--- config.mk ---
export PLATFORM = ihp-sg13g2
export DESIGN_NAME = ifetch_queue_flat
export DESIGN_NICKNAME = d
export VERILOG_FILES = /design/src/rtl/ifetch_queue_pkg.sv /design/src/rtl/ifetch_queue_if.sv /design/src/rtl/ifetch_queue_fetch_fifo.sv /design/src/rtl/ifetch_queue.sv /design/src/flat_wrapper.sv
export SDC_FILE = /design/constraint.sdc
export NUM_CORES = 1
export LEC_CHECK = 0
export BUFFER_PORTS_ARGS = -buffer_cell sg13g2_buf_2
export CORE_ASPECT_RATIO = 2
export CORE_UTILIZATION = 45
export DETAILED_ROUTE_END_ITERATION = 6
export PLACE_DENSITY = 0.66
export SYNTH_ARGS = -nofsm -noshare
export SYNTH_HDL_FRONTEND = slang
export SYNTH_SLANG_ARGS = --single-unit
export TNS_END_PERCENT = 10
--- constraint.sdc ---
create_clock -name clk -period 3.05 [get_ports clk]
set_input_delay 0.305 -clock clk [delete_from_list [all_inputs] [get_ports clk]]
set_output_delay 0.305 -clock clk [all_outputs]
set_load 0.01 [all_outputs]
--- src/rtl/ifetch_queue_pkg.sv ---
// rtl/ifetch_queue_pkg.sv - shared widths, entry type and PC helper for the fetch queue
package ifetch_queue_pkg;

  localparam int WORD_W = 32;
  localparam logic [WORD_W-1:0] PC_STEP = 32'd4;

  typedef struct packed {
    logic [WORD_W-1:0] pc;
    logic [WORD_W-1:0] inst;
  } fetch_entry_t;

  // Fetch addresses are always word aligned; low two bits are discarded.
  function automatic logic [WORD_W-1:0] align_pc(input logic [WORD_W-1:0] pc);
    return {pc[WORD_W-1:2], 2'b00};
  endfunction

endpackage

--- src/rtl/ifetch_queue_if.sv ---
// rtl/ifetch_queue_if.sv - memory, redirect and datapath handshakes of the fetch stage
interface ifetch_queue_if;
  import ifetch_queue_pkg::*;

  logic              imem_req_valid;
  logic              imem_req_ready;
  logic [WORD_W-1:0] imem_req_addr;
  logic              imem_resp_valid;
  logic [WORD_W-1:0] imem_resp_data;
  logic              redirect_valid;
  logic [WORD_W-1:0] redirect_pc;
  logic              inst_valid;
  logic              inst_ready;
  logic [WORD_W-1:0] inst;
  logic [WORD_W-1:0] inst_pc;

  // The fetch stage itself.
  modport master (
    output imem_req_valid, imem_req_addr, inst_valid, inst, inst_pc,
    input  imem_req_ready, imem_resp_valid, imem_resp_data,
    input  redirect_valid, redirect_pc, inst_ready
  );

  // Memory and datapath side.
  modport slave (
    input  imem_req_valid, imem_req_addr, inst_valid, inst, inst_pc,
    output imem_req_ready, imem_resp_valid, imem_resp_data,
    output redirect_valid, redirect_pc, inst_ready
  );

endinterface

--- src/rtl/ifetch_queue_fetch_fifo.sv ---
// rtl/ifetch_queue_fetch_fifo.sv - DEPTH-entry FIFO of {pc, inst} with flush and async clear
module ifetch_queue_fetch_fifo
  import ifetch_queue_pkg::*;
#(
  parameter int DEPTH = 4,
  localparam int PW = $clog2(DEPTH)
) (
  input  logic         i_clk,
  input  logic         i_clear_n,
  input  logic         i_push,
  input  fetch_entry_t i_push_data,
  input  logic         i_pop,
  input  logic         i_flush,
  output fetch_entry_t o_head,
  output logic [PW:0]  o_count
);

  fetch_entry_t r_mem [DEPTH];
  logic [PW-1:0] r_rd_ptr;
  logic [PW-1:0] r_wr_ptr;
  logic [PW:0]   r_count;
  logic          w_do_push;
  logic          w_do_pop;

  // A flush discards any same-cycle write; a pop is still honoured.
  assign w_do_pop  = i_pop && (r_count != '0);
  assign w_do_push = i_push && !i_flush && (r_count != (PW+1)'(DEPTH));

  // Entry storage; contents are only meaningful while counted.
  always_ff @(posedge i_clk) begin
    if (w_do_push) r_mem[r_wr_ptr] <= i_push_data;
  end

  // Pointers wrap naturally; count tracks occupancy.
  always_ff @(posedge i_clk or negedge i_clear_n) begin
    if (!i_clear_n) begin
      r_rd_ptr <= '0;
      r_wr_ptr <= '0;
      r_count  <= '0;
    end else if (i_flush) begin
      r_rd_ptr <= '0;
      r_wr_ptr <= '0;
      r_count  <= '0;
    end else begin
      if (w_do_push) r_wr_ptr <= r_wr_ptr + 1'b1;
      if (w_do_pop)  r_rd_ptr <= r_rd_ptr + 1'b1;
      r_count <= r_count + (PW+1)'(w_do_push) - (PW+1)'(w_do_pop);
    end
  end

  assign o_head  = r_mem[r_rd_ptr];
  assign o_count = r_count;

endmodule

--- src/rtl/ifetch_queue.sv ---
// rtl/ifetch_queue.sv - fetch PC, request credit, redirect handling and instruction queue
module ifetch_queue
  import ifetch_queue_pkg::*;
#(
  parameter logic [31:0] RESET_PC = 32'h0000_0000,
  parameter int          DEPTH    = 4
) (
  input  logic clk,
  input  logic reset,
  ifetch_queue_if.master bus
);

  localparam int PW = $clog2(DEPTH);

  logic [WORD_W-1:0] r_fetch_pc;
  logic [WORD_W-1:0] r_req_pc;
  logic              r_pend_q;
  logic [PW:0]       w_count;
  logic [PW+1:0]     w_used;
  logic              w_credit;
  logic              w_req_fire;
  logic              w_push;
  logic              w_pop;
  logic              w_inst_valid;
  fetch_entry_t      w_head;
  fetch_entry_t      w_push_data;

  // Queued entries plus the one in flight must leave room for a new response.
  assign w_used   = {1'b0, w_count} + {{(PW+1){1'b0}}, r_pend_q};
  assign w_credit = w_used < (PW+2)'(DEPTH);

  assign bus.imem_req_valid = reset && !bus.redirect_valid && w_credit;
  assign bus.imem_req_addr  = r_fetch_pc;
  assign w_req_fire         = bus.imem_req_valid && bus.imem_req_ready;

  // Responses only count when we are waiting for one and not flushing.
  assign w_push       = r_pend_q && bus.imem_resp_valid && !bus.redirect_valid;
  assign w_push_data  = '{pc: r_req_pc, inst: bus.imem_resp_data};
  assign w_inst_valid = (w_count != '0);
  assign w_pop        = w_inst_valid && bus.inst_ready;

  ifetch_queue_fetch_fifo #(.DEPTH(DEPTH)) u_fifo (
    .i_clk       (clk),
    .i_clear_n   (reset),
    .i_push      (w_push),
    .i_push_data (w_push_data),
    .i_pop       (w_pop),
    .i_flush     (bus.redirect_valid),
    .o_head      (w_head),
    .o_count     (w_count)
  );

  assign bus.inst_valid = w_inst_valid;
  assign bus.inst       = w_inst_valid ? w_head.inst : '0;
  assign bus.inst_pc    = w_inst_valid ? w_head.pc   : '0;

  // Fetch PC advances on acceptance; redirect restarts it and cancels the pending response.
  always_ff @(posedge clk or negedge reset) begin
    if (!reset) begin
      r_fetch_pc <= RESET_PC;
      r_req_pc   <= RESET_PC;
      r_pend_q   <= 1'b0;
    end else if (bus.redirect_valid) begin
      r_fetch_pc <= align_pc(bus.redirect_pc);
      r_pend_q   <= 1'b0;
    end else begin
      r_pend_q <= w_req_fire;
      if (w_req_fire) begin
        r_req_pc   <= r_fetch_pc;
        r_fetch_pc <= r_fetch_pc + PC_STEP;
      end
    end
  end

endmodule

--- src/flat_wrapper.sv ---
// flat-port wrapper written by rule: the top's interface ports become plain ports
module ifetch_queue_flat import ifetch_queue_pkg::*;
#(
  parameter logic [31:0] RESET_PC = 32'h0000_0000,
  parameter int          DEPTH    = 4
)
  (clk, reset, bus_imem_req_valid, bus_imem_req_addr, bus_inst_valid, bus_inst, bus_inst_pc, bus_imem_req_ready, bus_imem_resp_valid, bus_imem_resp_data, bus_redirect_valid, bus_redirect_pc, bus_inst_ready);
  ifetch_queue_if bus_i ();
  input  logic clk;
  input  logic reset;
  output wire logic [$bits(bus_i.imem_req_valid)-1:0] bus_imem_req_valid;
  output wire logic [$bits(bus_i.imem_req_addr)-1:0] bus_imem_req_addr;
  output wire logic [$bits(bus_i.inst_valid)-1:0] bus_inst_valid;
  output wire logic [$bits(bus_i.inst)-1:0] bus_inst;
  output wire logic [$bits(bus_i.inst_pc)-1:0] bus_inst_pc;
  input wire logic [$bits(bus_i.imem_req_ready)-1:0] bus_imem_req_ready;
  input wire logic [$bits(bus_i.imem_resp_valid)-1:0] bus_imem_resp_valid;
  input wire logic [$bits(bus_i.imem_resp_data)-1:0] bus_imem_resp_data;
  input wire logic [$bits(bus_i.redirect_valid)-1:0] bus_redirect_valid;
  input wire logic [$bits(bus_i.redirect_pc)-1:0] bus_redirect_pc;
  input wire logic [$bits(bus_i.inst_ready)-1:0] bus_inst_ready;
  assign bus_imem_req_valid = bus_i.imem_req_valid;
  assign bus_imem_req_addr = bus_i.imem_req_addr;
  assign bus_inst_valid = bus_i.inst_valid;
  assign bus_inst = bus_i.inst;
  assign bus_inst_pc = bus_i.inst_pc;
  assign bus_i.imem_req_ready = bus_imem_req_ready;
  assign bus_i.imem_resp_valid = bus_imem_resp_valid;
  assign bus_i.imem_resp_data = bus_imem_resp_data;
  assign bus_i.redirect_valid = bus_redirect_valid;
  assign bus_i.redirect_pc = bus_redirect_pc;
  assign bus_i.inst_ready = bus_inst_ready;
  ifetch_queue #(.RESET_PC(RESET_PC), .DEPTH(DEPTH)) u_core (.clk(clk), .reset(reset), .bus(bus_i));
endmodule
# Word-level counts from Yosys, hierarchy flattened
# Memory sizes are Yosys's and may differ from the RTL's.
# Index checks and enable logic that the tools add are counted.
# W data, S select, Z words.
# word_totals
register_bits,72
latchBits,0
ram_bits,256
rom_bits,0
memories,1
# memory_table
name,words,word_bits,read_ports,rd_ports_with_merged_regs,write_ports,line,text
u_core.u_fifo.r_mem,4,64,1,0,1,ifetch_queue_fetch_fifo.sv:18,fetch_entry_t r_mem [DEPTH];
# op_classes
add_sub_neg,6
multipliers,0
div,0
magnitude_cmp,1
n_eq_ne,1
n_shift,0
mux,12
n_bitwise,1
n_reduce_logical,15
# ops
op,count
$mux W32,4
$add A32 B3 Y32 const B,1
$logic_and A1 B1 Y1,9
$mux W2,4
$reduce_bool A2 Y1,3
$add A2 B1 Y2 const B,2
$add A3 B1 Y4,1
$lt A4 B3 Y1 const B,1
$add A3 B1 Y3,1
$mux W1,3
$mux W3,1
$ne A3 B3 Y1 const B,1
$reduce_bool A3 Y1,1
$sub A3 B1 Y3,1
$reduce_and A2 Y1,1
$logic_not A1 Y1,1
$not A1 Y1,1

# Longest topological paths before layout
# Gate-level depths: netlist of the first run.
# logic_depth
word_depth,7
depth_mapped,10
mapped_depth_nobuf,6

# By module
# Synthesis of the first run repeated with hierarchy kept, for this count alone.
# hier_totals
hier_cells,1050
hier_area_um2,27453.3
# modules_own_cells
module,n_inst,cells_each,area_per_inst_um2,seq_area_each_um2
ifetch_queue_fetch_fifo,1,678,21393.6,12884.1
ifetch_queue,1,372,6059.8,2988.3

# Worst setup path after synthesis of the first run
# OpenSTA, ideal clock, no wires.
# synth_timing
path_kind,input port to flip-flop
start,input port bus_redirect_valid
end,memory u_core.u_fifo.r_mem[0][35] (netlist name)
setup_time_ps,122
arrival_time_ps,1218
t_required_ps,2928
slack_ps,1710
path_stages,9
path_buffers,4
path_cell_list,buf_4 nand3b_1 a21oi_1 buf_2 nand2b_1 nor2_1 buf_4 buf_8 mux2_1
# synth_via
elab_chain_len,6
# synth_lines
item,line,text
"start, declared",flat_wrapper.sv:19,input wire logic [$bits(bus_i.redirect_valid)-1:0] bus_redirect_valid;
$logic_not A1 Y1 (*),"ifetch_queue_fetch_fifo.sv:27, ifetch_queue.sv:37",
$logic_and A1 B1 Y1,ifetch_queue.sv:37,assign w_push = r_pend_q && bus.imem_resp_valid && !bus.redirect_valid;
$logic_and A1 B1 Y1 (*) (2 in a row),ifetch_queue_fetch_fifo.sv:27,assign w_do_push = i_push && !i_flush && (r_count != (PW+1)'(DEPTH));
$mux W1 (*),ifetch_queue_fetch_fifo.sv:31,if (w_do_push) r_mem[r_wr_ptr] <= i_push_data;
$mux W1 (not written as such) (*),ifetch_queue_fetch_fifo.sv:31,
"end, declared",ifetch_queue_fetch_fifo.sv:18,
# Every way passes the cells marked *; elsewhere a longest branch is shown, timed or not.

# Worst setup path in the final report of the first run
# layout_timing
start,register u_core.u_fifo.r_rd_ptr[0]
end,output port bus_inst[23]
# layout_via
elab_chain_len,2
# layout_lines
item,line,text
"start, declared",ifetch_queue_fetch_fifo.sv:19,logic [PW-1:0] r_rd_ptr;
"start signal, assigned",ifetch_queue_fetch_fifo.sv:46,if (w_do_pop) r_rd_ptr <= r_rd_ptr + 1'b1;
$mem_v2 Z4 W64,--,
$mux W32,ifetch_queue.sv:54,assign bus.inst = w_inst_valid ? w_head.inst : '0;
"end, declared",flat_wrapper.sv:14,output wire logic [$bits(bus_i.inst)-1:0] bus_inst;
# No other way between the ends.

==> out/summary.txt, run 1 <==
H-tree depth - 3
Root buffer cell - buf_16
Maximum VDD drop - 2.49 mV
Worst EP required - 2.74 ns
Num tapcells - 0
Yosys top cell area share - 0.585
Critical path's most frequent cell - buf_2
Most common flop cell mapped by yosys - dfrbpq_1
DP HPWL - 34700 um
Post-route setup TNS - 0 ns
Initial DRC Count - 383
Fin crit period - 2.03 ns
Initial Util - 0.456
Status - completed
Post-CTS sizing - 0
Crit-path cells - buf_2 > buf_1 > mux4_1 > and2_1 > buf_2
Metal4 WL post-DR - 696 um
Final hold vios - 0
Ant diodes - 0
Syn Std Cell Area - 26500 sq um
Routed Antenna Nets - 0
Worst EP arrival - 1.73 ns
Most frequent cell after synthesis - dfrbpq_1
Clock network fraction of design power - 0.336
CP Capture Type - primary output
Full die area - 78100 sq um
Maximum Capacitance Violations - 0
Critical-path maximum fanout - 8
Initial antenna violation count - 0
RSZ-0062 raised after global routing - false
Global-route wire length before repair - 70500 um
Die X - 207 um
P per Cell Area - 331 nW/um^2
Worst Max-Slew Pin Slew - 0.545 ns
Crit Path Class - reg -> out
Grt ovf - 0
Final net count - 1593
Psw - 1.67 mW
Sequential area share after synthesis - 0.585
Placed inst area - 29700 sq um
Highest metal used - Metal5
Pint - 8.88 mW
Synth area leaders - dfrbpq_1 58%, mux2_1 18%, mux4_1 8.9%
Fmax - 492 MHz
CTS tree - built
Worst Path Buf+Inv - 3
Clk Latency, worst-skew pair - 0.27 ns
Sw frac - 0.158
Worst Min Path Start - bus_redirect_pc[3]
Lkg Pwr - 1860 nW
DRC - 0
# setup viols final - 0
Yosys top cell by area - dfrbpq_1
Setup Skew - 0.00519 ns
Worst-case clock buffer depth - 3
Num rows - 90
CTS Hold Bufs - 0
Metal3 WL - 19300 um
Max incr delay on CP - 0.38 ns
Worst Hold Class - in -> reg
Reg clk slew, reported paths - 0.03 ns
Yosys cell types - 34
P&R area growth vs syn - 20.5%
Num CTS Buffers - 49
Synth Register Bits - 316
Top delay family on crit path - buffers and inverters
Max-fanout violation count - 0
# port buffers - 161
Cell area after layout - 31900 sq um
Per-cell routed wire length - 29.9 um
Via count - 8867
Pre-antenna DRT Iters - 4
Vias in the first global route - 9801
Fraction of layout cells with a size suffix above 1 - 0.152
Die height - 378 um
Reg-to-Reg Start - u_core.r_pend_q$_DFF_PN0_
Commonest cells in the netlist - 316 x dfrbpq_1, 266 x mux2_1, 66 x and2_1
CTS Sinks - 316
Total Routing Usage GR - 0.0783
Sequential power share - 0.595
Final wirelength - 45500 um
Synth Instances - 1033
Largest net degree at the start of global routing - 9
Yosys warns - 1
GPL Wtd Cong - 0.527
Post-CTS setup buffers - 0
Setup crit start kind - register
Post-Syn Area per Cell - 25.6 sq um
Vias per std cell - 5.83
Comb pwr share - 0.068
Metal2 Wirelength - 25500 um
Core Region - 58100 sq um
Final max-slew violation count - 0
Share of the clock period used by the worst path - 0.667
R2R Setup Slk - 1.11 ns
CP Launch Point - u_core.u_fifo.r_rd_ptr[0]$_DFFE_PN0P_
Io pins - 168
Slew HR - 0.782
CP max stage cell - buf_1
sequential cells by signal, indices dropped and copies added (netlist names):
name,flops
u_core.u_fifo.r_mem,248
u_core.bus.imem_req_addr,30
u_core.r_req_pc,30
u_core.u_fifo.o_count,3
u_core.u_fifo.r_rd_ptr,2
u_core.u_fifo.r_wr_ptr,2
u_core.r_pend_q,1
cells in the final DEF, fill, tap and decap left out, types with 7 or more instances in the layout:
cell type	instances
or3_1	7
mux2_1	266
dfrbpq_1	316
nand3_1	20
and2_1	66
o21ai_1	40
nor2_1	13
buf_16	49
nand2_1	57
nand4_1	15
tiehi	248
mux4_1	62
a21oi_1	9
xor2_1	14
nand2b_1	10
buf_2	174
inv_1	12
buf_1	96
final cells by class:
type,count,area (sq um)
tie cells,252,1830
multi-input cells,621,10000
clock inverters,1,10.9
inverters,13,76.2
flip-flops and latches,316,15500
repair buffers,270,2280
fillers,2977,26200
clock buffers,49,2220
path summary, 6_finish.rpt:
path / to / cells past startpoint
max: bus_inst[23] / 5
min reg2reg: u_core.u_fifo.r_mem[2][55]$_DFFE_PP_ / 2
min: u_core.bus.imem_req_addr[3]$_DFFE_PN0P_ / 3
min in group asynchronous: u_core.bus.imem_req_addr[14]$_DFFE_PN0P_ / 1
max reg2reg: u_core.u_fifo.r_mem[0][50]$_DFFE_PP_ / 7
max in group asynchronous: u_core.r_req_pc[14]$_DFFE_PN0P_ / 5
routing by layer:
| metal | track usage | vias to the layer above |
|---|---|---|
| Metal3 | 0.118 | 114 |
| Metal1 | - | 4768 |
| Metal2 | 0.203 | 3981 |
| Metal4 | 0 | 4 |
| Metal5 | 0 | - |
cell families after synthesis:
family,Yosys count,synth area share
compound gates,58,0.0207
xor+xnor,17,0.00932
buf+inv,94,0.0371
flops,316,0.585
mux,329,0.272
other cells,2,0.000548
simple gates,217,0.0755
per-stage QoR:
stage          setup WS, ns  hold WS (ns)  instances   util  power (mW)
3_3_place_gp          0.913         0.272       1472  0.510        7.04
3_5_place_dp          0.917         0.276       1472  0.510        7.06
5_1_grt               0.852         0.152       1522  0.549        10.9
2_1_floorplan          1.71         0.262       1283      -        6.80
6_report               1.02         0.200       1522  0.549        10.6
4_1_cts               0.933         0.156       1522  0.549        10.6
power groups by stage:
stage | logic (mW) | clock network, mW | registers [mW]
finish | 0.722 | 3.55 | 6.28
global route | 0.796 | 3.74 | 6.32
CTS | 0.731 | 3.60 | 6.29
detailed placement | 0.725 | 0 | 6.33
global placement | 0.718 | 0 | 6.32
floorplan | 0.542 | 0 | 6.26
worst reg2reg max path, delay by kind of cell (launching register included):
kind                   cells  stage delay [ns]
AOI/OAI and AO/OA          1             0.23
and+or+nand+nor            3             0.69
DFF                        1             0.18
buffers and inverters      2             0.52
muxes                      1             0.20
Power figures use the tool's default switching activity.
==> inputs of run 2 (changes only) <==
==> constraint.sdc (replaced) <==
create_clock -name clk -period 2.05 [get_ports clk]
set_input_delay 0.205 -clock clk [delete_from_list [all_inputs] [get_ports clk]]
set_output_delay 0.205 -clock clk [all_outputs]
set_load 0.01 [all_outputs]
==> run 2 against run 1 <==
- die area stayed put
- core utilization grew 0.31 points
- largest cell class unchanged
- count of clock-buffer cells in the layout is the same
- routed wire length grew 0.74%
- via count increased by 0.76%
- design area is 0.56% higher
- non-clock buffer count up 8
- clock skew fell by 0.00097 ns
- final cell count increased by 0.53%
- first-iteration DRC count shrank 2.6%
- highest routed layer unchanged
- worst hold slack worse by 0.098 ns
==> out/summary.txt, run 2 (synthesized netlist as in run 1, its figures left out) <==
Per-cell routed wire length - 30.0 um (+0.21%)
Num tapcells - 0 (unchanged)
Cell count of the worst reg-to-reg path - 6 (-1)
Post-CTS sizing - 0 (unchanged)
Final hold vios - 0 (unchanged)
P per Cell Area - 489 nW/um^2 (+48%)
Post-CTS setup buffers - 0 (unchanged)
Most frequent cells in the layout - 316 x dfrbpq_1, 266 x mux2_1, 248 x tiehi
Crit-path cells - buf_8 > buf_2 > mux4_1 > and2_1 > buf_2
Fraction of layout cells with a size suffix above 1 - 0.159 (+0.00705)
CTS Sinks - 316 (unchanged)
R2R Setup Slk - 0.39 ns (-0.72 ns)
Largest net degree at the start of global routing - 9 (unchanged)
Routed Antenna Nets - 0 (unchanged)
Vias per std cell - 5.84 (+0.23%)
Maximum Capacitance Violations - 0 (unchanged)
Ant diodes - 0 (unchanged)
FILL cells - 2998 (+0.71%)
Max reg flops - 248 (unchanged)
Final wirelength - 45900 um (+0.74%)
Status - completed
Dpl ws - 0.382 ns (-0.535 ns)
H-tree depth - 3 (unchanged)
Initial antenna violation count - 0 (unchanged)
Full die area - 78100 sq um (unchanged)
Hold-critical path depth - 3 (unchanged)
Worst Hold Class - in -> reg
Num CTS Buffers - 49 (unchanged)
Die X - 207 um (unchanged)
Initial Util - 0.456 (unchanged)
Pint - 13.2 mW (+49%)
Critical-path maximum fanout - 8 (unchanged)
Post-route setup TNS - 0 ns (unchanged)
Die height - 378 um (unchanged)
Total Routing Usage GR - 0.0789 (+0.000659)
Max-fanout violation count - 0 (unchanged)
Initial DRC Count - 373 (-2.6%)
Via count - 8934 (+0.76%)
Psw - 2.48 mW (+48%)
Fmax - 593 MHz
Num rows - 90 (unchanged)
P&R area growth vs syn - 21.1%
CP max stage cell - dfrbpq_1
Sequential power share - 0.595 (about the same)
CP Capture Type - primary output
Pwr Total - 15.7 mW (+49%)
Fin crit period - 1.69 ns
Pre-antenna DRT Iters - 4 (unchanged)
CTS tree - built
Slew HR - 0.820 (+0.0371)
Final net count - 1601 (+0.50%)
Largest Register - u_core.u_fifo.r_mem
Worst EP arrival - 1.48 ns (-0.25 ns)
Area of the multi-input gates - 10000 sq um (unchanged)
Crit path depth - 5 (unchanged)
Share of the clock period used by the worst path - 0.823
Clk Latency, worst-skew pair - 0.27 ns (about the same)
Setup Skew - 0.00422 ns (-0.000967 ns)
Crit Path Class - reg -> out
# setup viols final - 0 (unchanged)
Setup crit start kind - register
DRC - 0 (unchanged)
Most common cell after layout, fill and taps aside - dfrbpq_1
DP HPWL - 35300 um (+1.6%)
# port buffers - 161 (unchanged)
Comb pwr share - 0.069 (about the same)
Global-route wire length before repair - 70700 um (+0.32%)
Lkg Pwr - 1840 nW (-0.64%)
Worst EP required - 1.85 ns (-0.89 ns)
Io pins - 168 (unchanged)
Sw frac - 0.158 (-0.000415)
Max incr delay on CP - 0.38 ns (about the same)
Clock network fraction of design power - 0.335 (about the same)
GPL Wtd Cong - 0.521 (-1.1%)
Worst Max-Slew Pin Slew - 0.452 ns (-0.0929 ns)
Worst Path Buf+Inv - 3 (unchanged)
Final WS setup - 0.363 ns (-0.654 ns)
Top delay family on crit path - buffers and inverters
Flip-flop and latch area - 15500 sq um (unchanged)
Critical path's most frequent cell - buf_2
Root buffer cell - buf_16
Vias in the first global route - 9892 (+0.93%)
RSZ-0062 raised after global routing - false
Worst-case clock buffer depth - 3 (unchanged)
Core Region - 58100 sq um (unchanged)
CTS Hold Bufs - 0 (unchanged)
Reg clk slew, reported paths - 0.02 ns (about the same)
Maximum VDD drop - 11.4 mV (+360%)
Grt ovf - 0 (unchanged)
Final max-slew violation count - 0 (unchanged)
==> run 2: cell types whose count changed in the layout (fill, tap and decap cells not counted) <==
cell	previous run	this run
buf_4	0	5
buf_1	96	92
buf_2	174	176
buf_8	0	5
==> run 2: stage by stage <==
| step | hold WS [ns] | instances | instance area [sq um] | util |
|---|---|---|---|---|
| finish | 0.102 | 1530 | 32100 | 0.552 |
| global route | 0.0531 | 1530 | 32100 | 0.552 |
| CTS | 0.0538 | 1530 | 32100 | 0.552 |
| detailed placement | 0.277 | 1480 | 29800 | 0.513 |
| global placement | 0.272 | 1480 | 29800 | 0.513 |
| floorplan | 0.262 | 1283 | 28300 | - |
==> run 2: tightest hold or removal path: cells and delay by family <==
| family | cells | cell delay, ns |
|---|---|---|
| and+or+nand+nor | 1 | 0.04 |
| AOI/OAI and AO/OA | 1 | 0.04 |
| buffers and inverters | 1 | 0.06 |
==> run 2: worst paths after layout <==
path                                                         start                                  endpoint
max in group asynchronous                                    reset            u_core.r_req_pc[4]$_DFFE_PN0P_
setup / recovery             u_core.u_fifo.r_rd_ptr[0]$_DFFE_PN0P_                              bus_inst[23]
setup reg to reg           u_core.bus.imem_req_addr[5]$_DFFE_PN0P_  u_core.bus.imem_req_addr[31]$_DFFE_PN0P_
hold reg to reg               u_core.u_fifo.r_mem[2][54]$_DFFE_PP_      u_core.u_fifo.r_mem[2][54]$_DFFE_PP_
min in group asynchronous                                    reset  u_core.bus.imem_req_addr[14]$_DFFE_PN0P_
hold / removal                                  bus_redirect_pc[2]   u_core.bus.imem_req_addr[2]$_DFFE_PN0P_
==> run 2: power by group through the flow <==
stage          clock network, mW  logic [mW]  registers, mW
3_3_place_gp                   0        1.08           9.41
4_1_cts                     5.34        1.10           9.36
2_1_floorplan                  0       0.806           9.31
6_report                    5.27        1.09           9.35
3_5_place_dp                   0        1.09           9.42
5_1_grt                     5.54        1.19           9.41
==> run 2: final cells by class <==
| class | count | share of cell area |
|---|---|---|
| tie | 252 | 0.0570 |
| clock buffer | 49 | 0.0693 |
| multi-input combinational | 621 | 0.312 |
| clock inverter | 1 | 0.000339 |
| sequential | 316 | 0.483 |
| timing repair buffer | 278 | 0.0765 |
| inverter | 13 | 0.00238 |
==> run 2: metal layers <==
metal   up-vias  GRT usage  wire length (um)
Metal1     4795          -                 -
Metal5        -          0                24
Metal4        7   0.000889               642
Metal2     4031      0.200             25600
Metal3      101      0.121             19600
==> inputs of run 3 (changes only) <==
==> constraint.sdc (replaced) <==
create_clock -name clk -period 1.65 [get_ports clk]
set_input_delay 0.165 -clock clk [delete_from_list [all_inputs] [get_ports clk]]
set_output_delay 0.165 -clock clk [all_outputs]
set_load 0.01 [all_outputs]
==> run 3 against run 2 <==
- routed wire length rose by 1.7%
- clock skew barely moved
- sequential power rose by 24%
- largest power group unchanged
- critical endpoint is now bus_inst[8]
- setup slack got worse by 0.19 ns
- combinational power rose by 28%
==> out/summary.txt, run 3 (synthesized netlist as in run 1, its figures left out) <==
Status - completed
Post-route setup TNS - 0 ns (unchanged)
Initial DRC Count - 347 (-7.0%)
Worst Max-Slew Pin Slew - 0.339 ns (-0.114 ns)
Worst hold slack - 0.0619 ns (-0.0405 ns)
Max-fanout violation count - 0 (unchanged)
Setup crit start kind - register
Grt ovf - 0 (unchanged)
Routed Antenna Nets - 0 (unchanged)
Worst EP required - 1.48 ns (-0.37 ns)
Hold Path End - u_core.bus.imem_req_addr[8]$_DFFE_PN0P_
CTS Sinks - 316 (unchanged)
CP Capture Type - primary output
Num tapcells - 0 (unchanged)
R2R Setup Slk - 0.18 ns (-0.21 ns)
Hold-critical path depth - 3 (unchanged)
Final WS setup - 0.173 ns (-0.190 ns)
FILL cells - 2984 (-0.47%)
Per-cell routed wire length - 30.1 um (+0.30%)
Die height - 378 um (unchanged)
P per Cell Area - 603 nW/um^2 (+23%)
Maximum VDD drop - 11.7 mV (+2.9%)
Lkg Pwr - 1830 nW (-0.85%)
RR Endpoint - u_core.bus.imem_req_addr[31]$_DFFE_PN0P_
Root buffer cell - buf_16
Largest Register - u_core.u_fifo.r_mem
Post-route insts no fill - 1551 (+1.4%)
Reg-to-Reg Start - u_core.bus.imem_req_addr[5]$_DFFE_PN0P_
# setup viols final - 0 (unchanged)
Maximum Capacitance Violations - 0 (unchanged)
Initial Util - 0.456 (unchanged)
Total Routing Usage GR - 0.0803 (+0.00137)
Vias per std cell - 5.78 (-1.0%)
Die X - 207 um (unchanged)
Critical-path maximum fanout - 8 (unchanged)
Largest net degree at the start of global routing - 9 (unchanged)
RSZ-0062 raised after global routing - false
Most frequent cells in the layout - 315 x dfrbpq_1, 266 x mux2_1, 248 x tiehi
Final max-slew violation count - 0 (unchanged)
P&R area growth vs syn - 22.3%
Worst Hold Class - in -> reg
Worst EP arrival - 1.31 ns (-0.17 ns)
Setup Skew - 0.00417 ns (-0.0000468 ns)
Pre-antenna DRT Iters - 5 (+1)
DP HPWL - 35900 um (+1.7%)
Cell count of the worst reg-to-reg path - 7 (+1)
Reg clk slew, reported paths - 0.02 ns (about the same)
Max reg flops - 248 (unchanged)
Placed Cells - 1501 (+1.4%)
Post-CTS setup buffers - 0 (unchanged)
Fmax - 677 MHz
H-tree depth - 3 (unchanged)
Worst-case clock buffer depth - 3 (unchanged)
CTS tree - built
Share of the clock period used by the worst path - 0.895
GPL Wtd Cong - 0.525 (+0.77%)
Ant diodes - 0 (unchanged)
Num CTS Buffers - 49 (unchanged)
Final hold vios - 0 (unchanged)
Slew HR - 0.865 (+0.0454)
Via count - 8965 (+0.35%)
Fraction of layout cells with a size suffix above 1 - 0.175 (+0.0152)
Fin crit period - 1.48 ns
CTS Hold Bufs - 0 (unchanged)
Io pins - 168 (unchanged)
Full die area - 78100 sq um (unchanged)
Vias in the first global route - 9872 (-0.20%)
Num rows - 90 (unchanged)
Pwr Total - 19.5 mW (+24%)
Core Region - 58100 sq um (unchanged)
Dpl ws - 0.115 ns (-0.268 ns)
Global-route wire length before repair - 72100 um (+2.0%)
Worst Min Path Start - bus_redirect_pc[8]
# port buffers - 161 (unchanged)
DRC - 0 (unchanged)
Initial antenna violation count - 0 (unchanged)
Clk Latency, worst-skew pair - 0.27 ns (about the same)
Final wirelength - 46600 um (+1.7%)
Final net count - 1622 (+1.3%)
Crit Path Class - reg -> out
Most common cell after layout, fill and taps aside - dfrbpq_1
## run 3: cell count changes in the layout (fill, tap and decap cells not counted), moves of 3 or more
cell and delta:
buf_4 +11, buf_8 +3, buf_2 +11, buf_1 -4
## run 3: critical path, stage by stage, from the launching register on
cell and delay [ns]:
dfrbpq_2 0.25, buf_8 0.14, buf_8 0.11, buf_1 0.13, mux4_1 0.25, and2_1 0.08
buf_2 0.08
## run 3: repair_timing
item / in CTS / in global routing
hold endpoints to repair: 0 / 0
setup endpoints to repair: 0 / 34
gates resized for setup: 0 / 2
## run 3: metal layers
metal | track usage | vias up | routed length, um
Metal1 | - | 4832 | -
Metal2 | 0.210 | 4043 | 26500
Metal3 | 0.119 | 90 | 19600
Metal4 | 0.000278 | 0 | 541
Metal5 | 0 | - | 0
## run 3: final cells by class
class	instances	area [sq um]	share of cell area
Clock buffer	49	2220	0.0686
Sequential cell	316	15500	0.478
Inverter	13	76.2	0.00235
Timing Repair Buffer	299	2760	0.0851
Clock inverter	1	10.9	0.000336
Tie cell	252	1830	0.0565
Multi-Input combinational cell	621	10000	0.309
## run 3: metrics by stage
step                       util  instance area [sq um]
after global routing      0.557                  32400
after detailed placement  0.519                  30100
after floorplan               -                  28300
after global placement    0.519                  30100
final                     0.557                  32400
after CTS                 0.557                  32400
## run 3: worst max path at each step
stage                                                 start                                       end  slack, ns
floorplan           u_core.bus.imem_req_addr[5]$_DFFE_PN0P_  u_core.bus.imem_req_addr[15]$_DFFE_PN0P_       0.38
global placement                         bus_redirect_valid      u_core.u_fifo.r_mem[2][16]$_DFFE_PP_       0.15
detailed placement                       bus_redirect_valid      u_core.u_fifo.r_mem[2][16]$_DFFE_PP_       0.11
CTS                   u_core.u_fifo.r_rd_ptr[0]$_DFFE_PN0P_                              bus_inst[12]      0.004
global route          u_core.u_fifo.r_rd_ptr[1]$_DFFE_PN0P_                              bus_inst[22]       0.04
finish                u_core.u_fifo.r_rd_ptr[0]$_DFFE_PN0P_                               bus_inst[8]       0.17
## run 3: power breakdown
group          total [mW]  switching [mW]  internal [mW]
registers            11.6           0.339           11.3
logic                1.39           0.529          0.856
clock network        6.53            2.21           4.33
